## src/rtl/serial_word_serializer.sv

```systemverilog
// Parallel-in / serial-out word serializer with a one-entry holding buffer.
// Optional even parity bit per word when SERIALIZER_PARITY_EN is defined.
module serial_word_serializer #(
  parameter int W         = 8,
  parameter bit MSB_FIRST = 1'b1
) (
  input  logic         clk,
  input  logic         resetn,
  input  logic [W-1:0] din,
  input  logic         din_valid,
  output logic         din_ready,
  output logic         dout,
  output logic         dout_valid,
  output logic         busy
);

`ifdef SERIALIZER_PARITY_EN
  localparam int L = W + 1;
`else
  localparam int L = W;
`endif
  localparam int CW = $clog2(L);

  logic [W-1:0]  sh;
  logic [W-1:0]  hold;
  logic          hold_full;
  logic [CW-1:0] cnt;
`ifdef SERIALIZER_PARITY_EN
  logic          par;
`endif

  logic          hs;
  logic          last;
  logic          free;
  logic          load;
  logic [W-1:0]  nxt;

  function automatic logic head(input logic [W-1:0] w);
    return MSB_FIRST ? w[W-1] : w[0];
  endfunction

  function automatic logic [W-1:0] adv(input logic [W-1:0] w);
    return MSB_FIRST ? (w << 1) : (w >> 1);
  endfunction

  assign din_ready = !hold_full;
  assign hs        = din_valid && !hold_full;
  assign last      = dout_valid && (cnt == CW'(L - 1));
  assign free      = !dout_valid || last;
  assign load      = free && (hold_full || hs);
  assign nxt       = hold_full ? hold : din;
  assign busy      = dout_valid || hold_full;

  // Shifter: load a new word when free, otherwise emit the next bit.
  always_ff @(posedge clk or negedge resetn) begin
    if (!resetn) begin
      sh         <= '0;
      cnt        <= '0;
      dout       <= 1'b0;
      dout_valid <= 1'b0;
`ifdef SERIALIZER_PARITY_EN
      par        <= 1'b0;
`endif
    end else if (load) begin
      dout       <= head(nxt);
      sh         <= adv(nxt);
      cnt        <= '0;
      dout_valid <= 1'b1;
`ifdef SERIALIZER_PARITY_EN
      par        <= ^nxt;
`endif
    end else if (free) begin
      dout       <= 1'b0;
      dout_valid <= 1'b0;
      cnt        <= '0;
    end else begin
      cnt <= cnt + 1'b1;
`ifdef SERIALIZER_PARITY_EN
      if (cnt == CW'(W - 1)) begin
        dout <= par;
      end else begin
        dout <= head(sh);
        sh   <= adv(sh);
      end
`else
      dout <= head(sh);
      sh   <= adv(sh);
`endif
    end
  end

  // Holding buffer: captures a word unless it bypasses into the shifter.
  always_ff @(posedge clk or negedge resetn) begin
    if (!resetn) begin
      hold      <= '0;
      hold_full <= 1'b0;
    end else if (hs && !(free && !hold_full)) begin
      hold      <= din;
      hold_full <= 1'b1;
    end else if (free && hold_full) begin
      hold_full <= 1'b0;
    end
  end

endmodule
```

## config.mk

```make
export PLATFORM = ihp-sg13g2
export DESIGN_NAME = serial_word_serializer
export DESIGN_NICKNAME = d
export VERILOG_FILES = /design/src/rtl/serial_word_serializer.sv
export SDC_FILE = /design/constraint.sdc
export NUM_CORES = 1
export LEC_CHECK = 0
export BUFFER_PORTS_ARGS = -buffer_cell sg13g2_buf_2
export CAP_MARGIN = 20
export CORE_MARGIN = 25
export CORE_UTILIZATION = 45
export CTS_CLUSTER_DIAMETER = 50
export CTS_CLUSTER_SIZE = 6
export DETAILED_ROUTE_END_ITERATION = 16
export PLACE_DENSITY = 0.78
export SLEW_MARGIN = 20
export SYNTH_ARGS = -nofsm -noshare
export SYNTH_HDL_FRONTEND = slang
export SYNTH_SLANG_ARGS = --single-unit
export TNS_END_PERCENT = 1
```

## constraint.sdc

```tcl
create_clock -name clk -period 2.4 [get_ports clk]
set_input_delay 0.24 -clock clk [delete_from_list [all_inputs] [get_ports clk]]
set_output_delay 0.24 -clock clk [all_outputs]
set_load 0.01 [all_outputs]
```

==> results.sh, run 1 <==
export IMPL_cts_max_path_buffers=2
export IMPL_min_path_type="input pin to register"
export IMPL_ant_nets=0
export IMPL_period_needed_ns=1.043
export IMPL_ioPinCount=15
export IMPL_vias_per_cell=5.937
export IMPL_fmax_mhz=958.4
export IMPL_final_common_cell="mux2_1"
export IMPL_setup_violations=0
export IMPL_first_pass_iters=3
export IMPL_dieHeight_microns=113.1
export IMPL_cap_viol_max_count=0
export IMPL_fill_cells=204
export IMPL_overflow=0
export IMPL_n_tap_cell=0
export IMPL_worst_pin_slew_ns=0.4507
export IMPL_yosys_area_top_type="dfrbpq_1"
export IMPL_grt_max_degree=9
export IMPL_finalHoldViolations=0
export IMPL_grt_pass1_vias=629
export IMPL_netlist_area_sq_um=1789
export IMPL_io_buffers=14
export IMPL_wl_per_cell_microns=27.53
export IMPL_finalSetupTns_ns=0
export IMPL_fin_util_pct=51.20
export IMPL_synthesis_nets=83
export IMPL_die_w_microns=113.1
export IMPL_powerDensity_nw_per_um2=590.9
export IMPL_drc=0
export IMPL_cts_sinks=21
export IMPL_start_kind="register"
export IMPL_avgSynthCellArea_sq_um=24.85
export IMPL_slew_headroom_pct=82.02
export IMPL_drtIter0Drc=27
export IMPL_netlist_instances=72
export IMPL_outcome="completed"
export IMPL_peakVddDrop_uv=3826
export IMPL_synth_warnings=1
export IMPL_ys_seq_elements=21
export IMPL_cts_tree="built"
export IMPL_antenna_found_initial=0
export IMPL_rsz0062_at_grt="false"
export IMPL_ctsResizeCount=0
export IMPL_wl_metal4_microns=2
export IMPL_synth_cell_types=18
export IMPL_gp_congestion=0.4713
export IMPL_crit_required_ns=2.48
export IMPL_vias=564
export IMPL_skew_ns=0.005303
export IMPL_path_max_fanout=8
export IMPL_crit_arrival_ns=1.12
export IMPL_nets=105
export IMPL_endpoint_kind="register"
export IMPL_drive_gt1_share_pct=21.05
export IMPL_antenna_cells=0
export IMPL_cts_setup_buffers=0
export IMPL_synth_area_leaders="dfrbpq_1 (58%), mux2_1 (27%), buf_16 (2.5%), buf_4 (1.6%), and2_1 (1.5%)"
export IMPL_die_area_sq_um=12780
export IMPL_synth_top_area_share_pct=57.51
export IMPL_grt_pass1_wl_microns=4118
export IMPL_grt_usage_pct=3.099
export IMPL_worstSkewPairLatency_ns=0.20
export IMPL_initial_core_util_pct=47.40
export IMPL_ctsHoldBuffers=0
export IMPL_area_growth_pct=8.012
export IMPL_path_class="register to register"
export IMPL_rows=16
export IMPL_drv_fanout=0
export IMPL_dp_hpwl_microns=1924
export IMPL_final_cell_mix="mux2_1 (27), dfrbpq_1 (21), buf_2 (19)"
export IMPL_leakage_uw=0.1267
export IMPL_h_tree_depth=2
export IMPL_drt_wl_total_microns=2615
export IMPL_final_max_slew_viol_count=0
export IMPL_period_share_pct=43.47
export IMPL_numCtsBuffers=5
export IMPL_clockRootBuffer="buf_2"
export IMPL_path_clk_slew_ns=0.07
export IMPL_seq_area_frac_synth_pct=57.51
export IMPL_wl_metal3_microns=1074
export IMPL_core_area_sq_um=3774
export IMPL_wl_metal2_microns=1538
## critical path: stages, from the launching register on
cell and delay (ns):
dfrbpq_1 0.24, nor2b_2 0.08, nand3_1 0.39, mux2_1 0.22
## cells in the mapped netlist
cell type	n
nand2b_1	1
inv_1	1
nor2b_2	1
xnor2_1	1
xor2_1	1
nand2_1	3
mux2_1	27
or2_1	1
dfrbpq_1	21
o21ai_1	1
a22oi_1	1
buf_4	2
buf_16	1
nand3_1	3
nor2b_1	2
a21oi_1	1
nor2_1	1
and2_1	3
## where the power goes
group          total (uW)  internal [uW]  switching [uW]
combinational         284            188            96.2
sequential            736            679            57.3
clock                 121           45.4            75.8
total                1140            912             229
## cells by family (layout without fill, tap and decap cells)
| family | after synthesis | after routing | synth area share, % |
|---|---|---|---|
| mux | 27 | 27 | 27.38 |
| xor+xnor | 2 | 2 | 1.623 |
| buf+inv | 4 | 27 | 4.463 |
| compound gates | 3 | 3 | 1.621 |
| flops | 21 | 21 | 57.51 |
| simple gates | 15 | 15 | 7.404 |
## per-stage QoR
stage          total power [uW]  instance area [sq um]  hold slack [ns]  setup slack, ns  std cells
5_1_grt                    1204                   1932           0.2203            1.282         95
6_report                   1142                   1932           0.2387            1.357         95
2_1_floorplan             975.2                   1789           0.2621            1.563         72
3_3_place_gp               1026                   1871           0.2758            1.265         87
4_1_cts                    1152                   1932           0.2317            1.347         95
3_5_place_dp               1032                   1871           0.2892            1.254         87
## routing by layer
metal / vias to the layer above / track usage, % / share of wire, %
Metal5: - / 0 / 0
Metal4: 0 / 0 / 0.076
Metal3: 2 / 4.745 / 41
Metal2: 252 / 8.041 / 59
Metal1: 310 / - / -
## worst paths after layout
path	startpoint	endpoint	slack, ns	depth (start not counted)
max	hold_full	hold[6]	1.36	3
min	din[1]	hold[1]	0.24	2
max reg2reg	hold_full	hold[6]	1.36	3
min reg2reg	cnt[0]	cnt[0]	0.31	1
max in group asynchronous	resetn	dout	1.84	2
min in group asynchronous	resetn	hold_full	0.27	1
## sequential cells by signal (all words and copies together) (netlist names)
register,flops
dout,1
cnt,3
hold_full,1
hold,8
sh,7
dout_valid,1
## cell type report
cell class | count | area [sq um] | share of cell area [%]
timing repair buffer | 18 | 156.0 | 8.075
clock inverter | 3 | 16.33 | 0.8451
clock buffer | 5 | 45.36 | 2.347
multi-input combinational | 47 | 680.4 | 35.21
inverter | 1 | 5.443 | 0.2817
sequential | 21 | 1029 | 53.24
No activity file was read; power rests on OpenSTA's default activity.
==> run 2: changes to the inputs <==
==> constraint.sdc (replaced) <==
create_clock -name clk -period 1.05 [get_ports clk]
set_input_delay 0.105 -clock clk [delete_from_list [all_inputs] [get_ports clk]]
set_output_delay 0.105 -clock clk [all_outputs]
set_load 0.01 [all_outputs]
==> results.sh, run 2 (same netlist as run 1, synthesis figures left out) <==
export IMPL_start_kind="register"
export IMPL_wl_metal2_microns=1575
export IMPL_cts_tree="built"
export IMPL_layout_setup_ws_ns=0.1025
export IMPL_ctsResizeCount=0
export IMPL_ant_nets=0
export IMPL_period_needed_ns=0.9475
export IMPL_cts_max_path_buffers=2
export IMPL_grt_usage_pct=3.025
export IMPL_hold_depth=2
export IMPL_power_uw=2636
export IMPL_crit_required_ns=0.94
export IMPL_crit_arrival_ns=0.84
export IMPL_cts_sinks=21
export IMPL_numCtsBuffers=5
export IMPL_largest_reg_flops=8
export IMPL_final_common_cell="mux2_1"
export IMPL_grt_pass1_vias=648
export IMPL_die_area_sq_um=12780
export IMPL_clockRootBuffer="buf_2"
export IMPL_path_class="register to output port"
export IMPL_antenna_cells=0
export IMPL_dp_hpwl_microns=2059
export IMPL_r2r_start="hold_full"
export IMPL_path_max_fanout=8
export IMPL_rr_worst_depth=4
export IMPL_vias=574
export IMPL_endpoint_kind="output port"
export IMPL_period_share_pct=90.24
export IMPL_rsz0062_at_grt="false"
export IMPL_antenna_found_initial=0
export IMPL_powerDensity_nw_per_um2=1333
export IMPL_slew_headroom_pct=90.55
export IMPL_drv_fanout=0
export IMPL_area_growth_pct=10.55
export IMPL_cap_viol_max_count=0
export IMPL_wl_metal3_microns=1069
export IMPL_ctsHoldBuffers=0
export IMPL_ioPinCount=15
export IMPL_first_pass_iters=4
export IMPL_worst_pin_slew_ns=0.2370
export IMPL_drtIter0Drc=18
export IMPL_drive_gt1_share_pct=22.00
export IMPL_pre_cts_slack_ns=0.02454
export IMPL_final_cell_mix="mux2_1 (27), dfrbpq_1 (21), buf_2 (20)"
export IMPL_leakage_uw=0.1220
export IMPL_min_path_type="input pin to register"
export IMPL_die_w_microns=113.1
export IMPL_n_tap_cell=0
export IMPL_wl_metal4_microns=14
export IMPL_wl_per_cell_microns=26.59
export IMPL_io_buffers=14
export IMPL_skew_ns=0.004014
export IMPL_hold_path_end="hold[2]"
export IMPL_gp_congestion=0.4710
export IMPL_overflow=0
export IMPL_grt_max_degree=9
export IMPL_fmax_mhz=1055
export IMPL_regToRegSetupSlack_ns=0.11
export IMPL_drc=0
export IMPL_final_max_slew_viol_count=0
export IMPL_grt_pass1_wl_microns=4082
export IMPL_setup_violations=0
export IMPL_dieHeight_microns=113.1
export IMPL_reg_top3="hold (8), sh (7), cnt (3)"
export IMPL_core_area_sq_um=3774
export IMPL_worstSkewPairLatency_ns=0.18
export IMPL_vias_per_cell=5.740
export IMPL_finalHoldViolations=0
export IMPL_fin_util_pct=52.40
export IMPL_drt_wl_total_microns=2659
export IMPL_rows=16
export IMPL_peakVddDrop_uv=5393
export IMPL_h_tree_depth=2
export IMPL_hold_start="din[2]"
export IMPL_largest_register="hold"
export IMPL_path_clk_slew_ns=0.06
export IMPL_initial_core_util_pct=47.40
export IMPL_outcome="completed"
export IMPL_r2r_end="sh[4]"
export IMPL_nets=110
export IMPL_finalSetupTns_ns=0
## run 2: cell types whose count changed in the layout (fill, tap and decap cells not counted)
cell / delta
buf_1: +3
buf_2: +1
buf_4: +1
## run 2: worst max path at each step
| stage | start | endpoint | slack (ns) | depth (start not counted) |
|---|---|---|---|---|
| after floorplan | hold_full | sh[2] | 0.26 | 3 |
| after global placement | cnt[0] | hold[4] | 0.05 | 3 |
| after detailed placement | cnt[0] | hold[2] | 0.02 | 3 |
| after CTS | cnt[0] | hold[5] | 0.007 | 3 |
| after global routing | cnt[0] | dout_valid | 0.03 | 5 |
| final | hold_full | din_ready | 0.10 | 3 |
## run 2: layout make-up
| type | count | area (sq um) |
|---|---|---|
| fill | 214 | 1796 |
| sequential | 21 | 1029 |
| clock buffer | 5 | 45.36 |
| clock inverter | 3 | 16.33 |
| timing repair buffer | 23 | 201.4 |
| multi-input combinational | 47 | 680.4 |
| inverter | 1 | 5.443 |
## run 2: report_power, final
| part | switching (uW) | internal [uW] |
|---|---|---|
| Clock | 164 | 104 |
| Sequential | 121 | 1550 |
| Combinational | 246 | 449 |
| Total | 530 | 2110 |
## run 2: per-layer routing
metal | vias to the layer above | share of wire [%] | global-route usage (%)
Metal5 | - | 0 | 0
Metal3 | 5 | 40 | 4.257
Metal2 | 249 | 59 | 8.343
Metal1 | 320 | - | -
Metal4 | 0 | 0.53 | 0
## run 2: what timing repair did
action / in CTS / in global routing
setup buffers: 0 / 1
endpoints found under the setup margin: 1 / 8
pin swaps: 1 / 1
## run 2: through the flow
stage | instances | cell area (sq um) | hold slack [ns]
6_report | 100 | 1978 | 0.1148
5_1_grt | 100 | 1978 | 0.08639
4_1_cts | 99 | 1963 | 0.1088
3_5_place_dp | 91 | 1901 | 0.2864
3_3_place_gp | 91 | 1901 | 0.2743
2_1_floorplan | 72 | 1789 | 0.2020
## run 2: worst max-delay path, stage by stage, from the launching register on
cell,delay [ns]
dfrbpq_1,0.20
buf_1,0.12
inv_1,0.20
buf_2,0.15
==> run 3: changes to the inputs <==
--- a/config.mk
+++ b/config.mk
@@ -12,7 +12,9 @@
 export CTS_CLUSTER_DIAMETER = 50
 export CTS_CLUSTER_SIZE = 6
 export DETAILED_ROUTE_END_ITERATION = 16
+export GPL_TIMING_DRIVEN = 0
 export PLACE_DENSITY = 0.78
+export SETUP_SLACK_MARGIN = 0.2
 export SLEW_MARGIN = 20
 export SYNTH_ARGS = -nofsm -noshare
 export SYNTH_HDL_FRONTEND = slang
==> results.sh, run 3 (same netlist as run 1, synthesis figures left out) <==
export IMPL_wl_metal2_microns=1557
export IMPL_grt_max_degree=9
export IMPL_crit_arrival_ns=0.93
export IMPL_final_common_cell="mux2_1"
export IMPL_hold_depth=2
export IMPL_period_share_pct=81.05
export IMPL_hold_path_end="hold[6]"
export IMPL_crit_required_ns=1.13
export IMPL_rows=16
export IMPL_fmax_mhz=1175
export IMPL_antenna_found_initial=0
export IMPL_finalSetupTns_ns=0
export IMPL_io_buffers=13
export IMPL_grt_usage_pct=3.000
export IMPL_path_clk_slew_ns=0.06
export IMPL_initial_core_util_pct=47.40
export IMPL_setup_violations=0
export IMPL_overflow=0
export IMPL_leakage_uw=0.1204
export IMPL_rsz0062_at_grt="true"
export IMPL_die_area_sq_um=12780
export IMPL_grt_pass1_vias=620
export IMPL_drive_gt1_share_pct=27.62
export IMPL_path_max_fanout=8
export IMPL_slew_headroom_pct=90.68
export IMPL_area_growth_pct=16.43
export IMPL_wl_per_cell_microns=25.90
export IMPL_first_pass_iters=3
export IMPL_powerDensity_nw_per_um2=1314
export IMPL_worst_pin_slew_ns=0.2337
export IMPL_pre_cts_slack_ns=0.03384
export IMPL_path_class="register to register"
export IMPL_largest_register="hold"
export IMPL_ctsHoldBuffers=0
export IMPL_die_w_microns=113.1
export IMPL_h_tree_depth=2
export IMPL_vias_per_cell=5.829
export IMPL_largest_reg_flops=8
export IMPL_ant_nets=0
export IMPL_drtIter0Drc=27
export IMPL_start_kind="register"
export IMPL_worstSkewPairLatency_ns=0.19
export IMPL_wl_metal4_microns=7
export IMPL_fin_util_pct=55.19
export IMPL_ioPinCount=15
export IMPL_drt_wl_total_microns=2720
export IMPL_cts_max_path_buffers=2
export IMPL_period_needed_ns=0.8510
export IMPL_dp_hpwl_microns=1981
export IMPL_r2r_start="cnt[0]"
export IMPL_hold_start="din[6]"
export IMPL_regToRegSetupSlack_ns=0.20
export IMPL_skew_ns=0.002897
export IMPL_drv_fanout=0
export IMPL_wl_metal3_microns=1155
export IMPL_grt_pass1_wl_microns=4010
export IMPL_core_area_sq_um=3774
export IMPL_reg_top3="hold (8), sh (7), cnt (3)"
export IMPL_cts_sinks=21
export IMPL_drc=0
export IMPL_nets=115
export IMPL_finalHoldViolations=0
export IMPL_layout_setup_ws_ns=0.1990
export IMPL_numCtsBuffers=5
export IMPL_cts_tree="built"
export IMPL_min_path_type="input pin to register"
export IMPL_outcome="completed"
export IMPL_final_cell_mix="mux2_1 (27), buf_2 (19), dfrbpq_1 (17)"
export IMPL_r2r_end="hold[0]"
export IMPL_rr_worst_depth=5
export IMPL_peakVddDrop_uv=7805
export IMPL_n_tap_cell=0
export IMPL_endpoint_kind="register"
export IMPL_vias=612
export IMPL_fin_area_sq_um=2083
export IMPL_gp_congestion=0.4707
export IMPL_dieHeight_microns=113.1
export IMPL_placed_area_sq_um=1943
export IMPL_cap_viol_max_count=0
export IMPL_clockRootBuffer="buf_2"
export IMPL_antenna_cells=0
export IMPL_final_max_slew_viol_count=0
## run 3: cell count changes in the layout (fill, tap and decap cells not counted)
cell	change
buf_4	+1
dfrbpq_1	-4
dfrbpq_2	+4
buf_2	-1
buf_16	+1
inv_2	+1
inv_1	-1
buf_1	+3
buf_8	+1
## run 3: what timing repair did
action,4_1_cts,5_1_grt
pin swaps,1,1
resized for setup,3,6
gates cloned,0,0
setup endpoints to repair,18,17
setup buffers,2,5
hold endpoints to repair,0,0
## run 3: power by group
part	total, uW	internal, uW	switching [uW]
sequential	1690	1560	122
combinational	774	514	260
clock	278	104	174
## run 3: area by class of cell
type	instances	area (sq um)
fill	197	1691
multi-input combinational	47	680.4
timing repair buffer	25	214.1
sequential	21	1036
clock buffer	5	45.36
buffer	3	83.46
inverter	1	7.258
clock inverter	3	16.33
## run 3: worst max-delay path, stage by stage (launching register included)
cell      delay [ns]
dfrbpq_2        0.21
nand3_1         0.11
buf_2           0.11
nand3_1         0.06
buf_8           0.10
mux2_1          0.16
## run 3: layer usage
layer / share of wire (%) / track usage (%)
Metal5: 0 / 0
Metal3: 42 / 4.573
Metal2: 57 / 7.814
Metal4: 0.26 / 0
## run 3: stage by stage
step	hold slack, ns	cells	total power (uW)
after detailed placement	0.2817	90	2396
after global routing	0.08183	105	2862
after global placement	0.2718	85	2354
final	0.1055	105	2738
after floorplan	0.2020	72	2229
after CTS	0.1008	100	2685
## run 3: worst max path at each step
stage / start / to / slack (ns) / cells past startpoint
2_1_floorplan: hold_full / sh[2] / 0.26 / 3
3_3_place_gp: hold_full / sh[7] / 0.20 / 3
3_5_place_dp: din_valid / hold[0] / 0.03 / 6
4_1_cts: cnt[0] / sh[5] / 0.15 / 5
5_1_grt: cnt[0] / hold[0] / 0.14 / 5
6_report: cnt[0] / hold[0] / 0.20 / 5
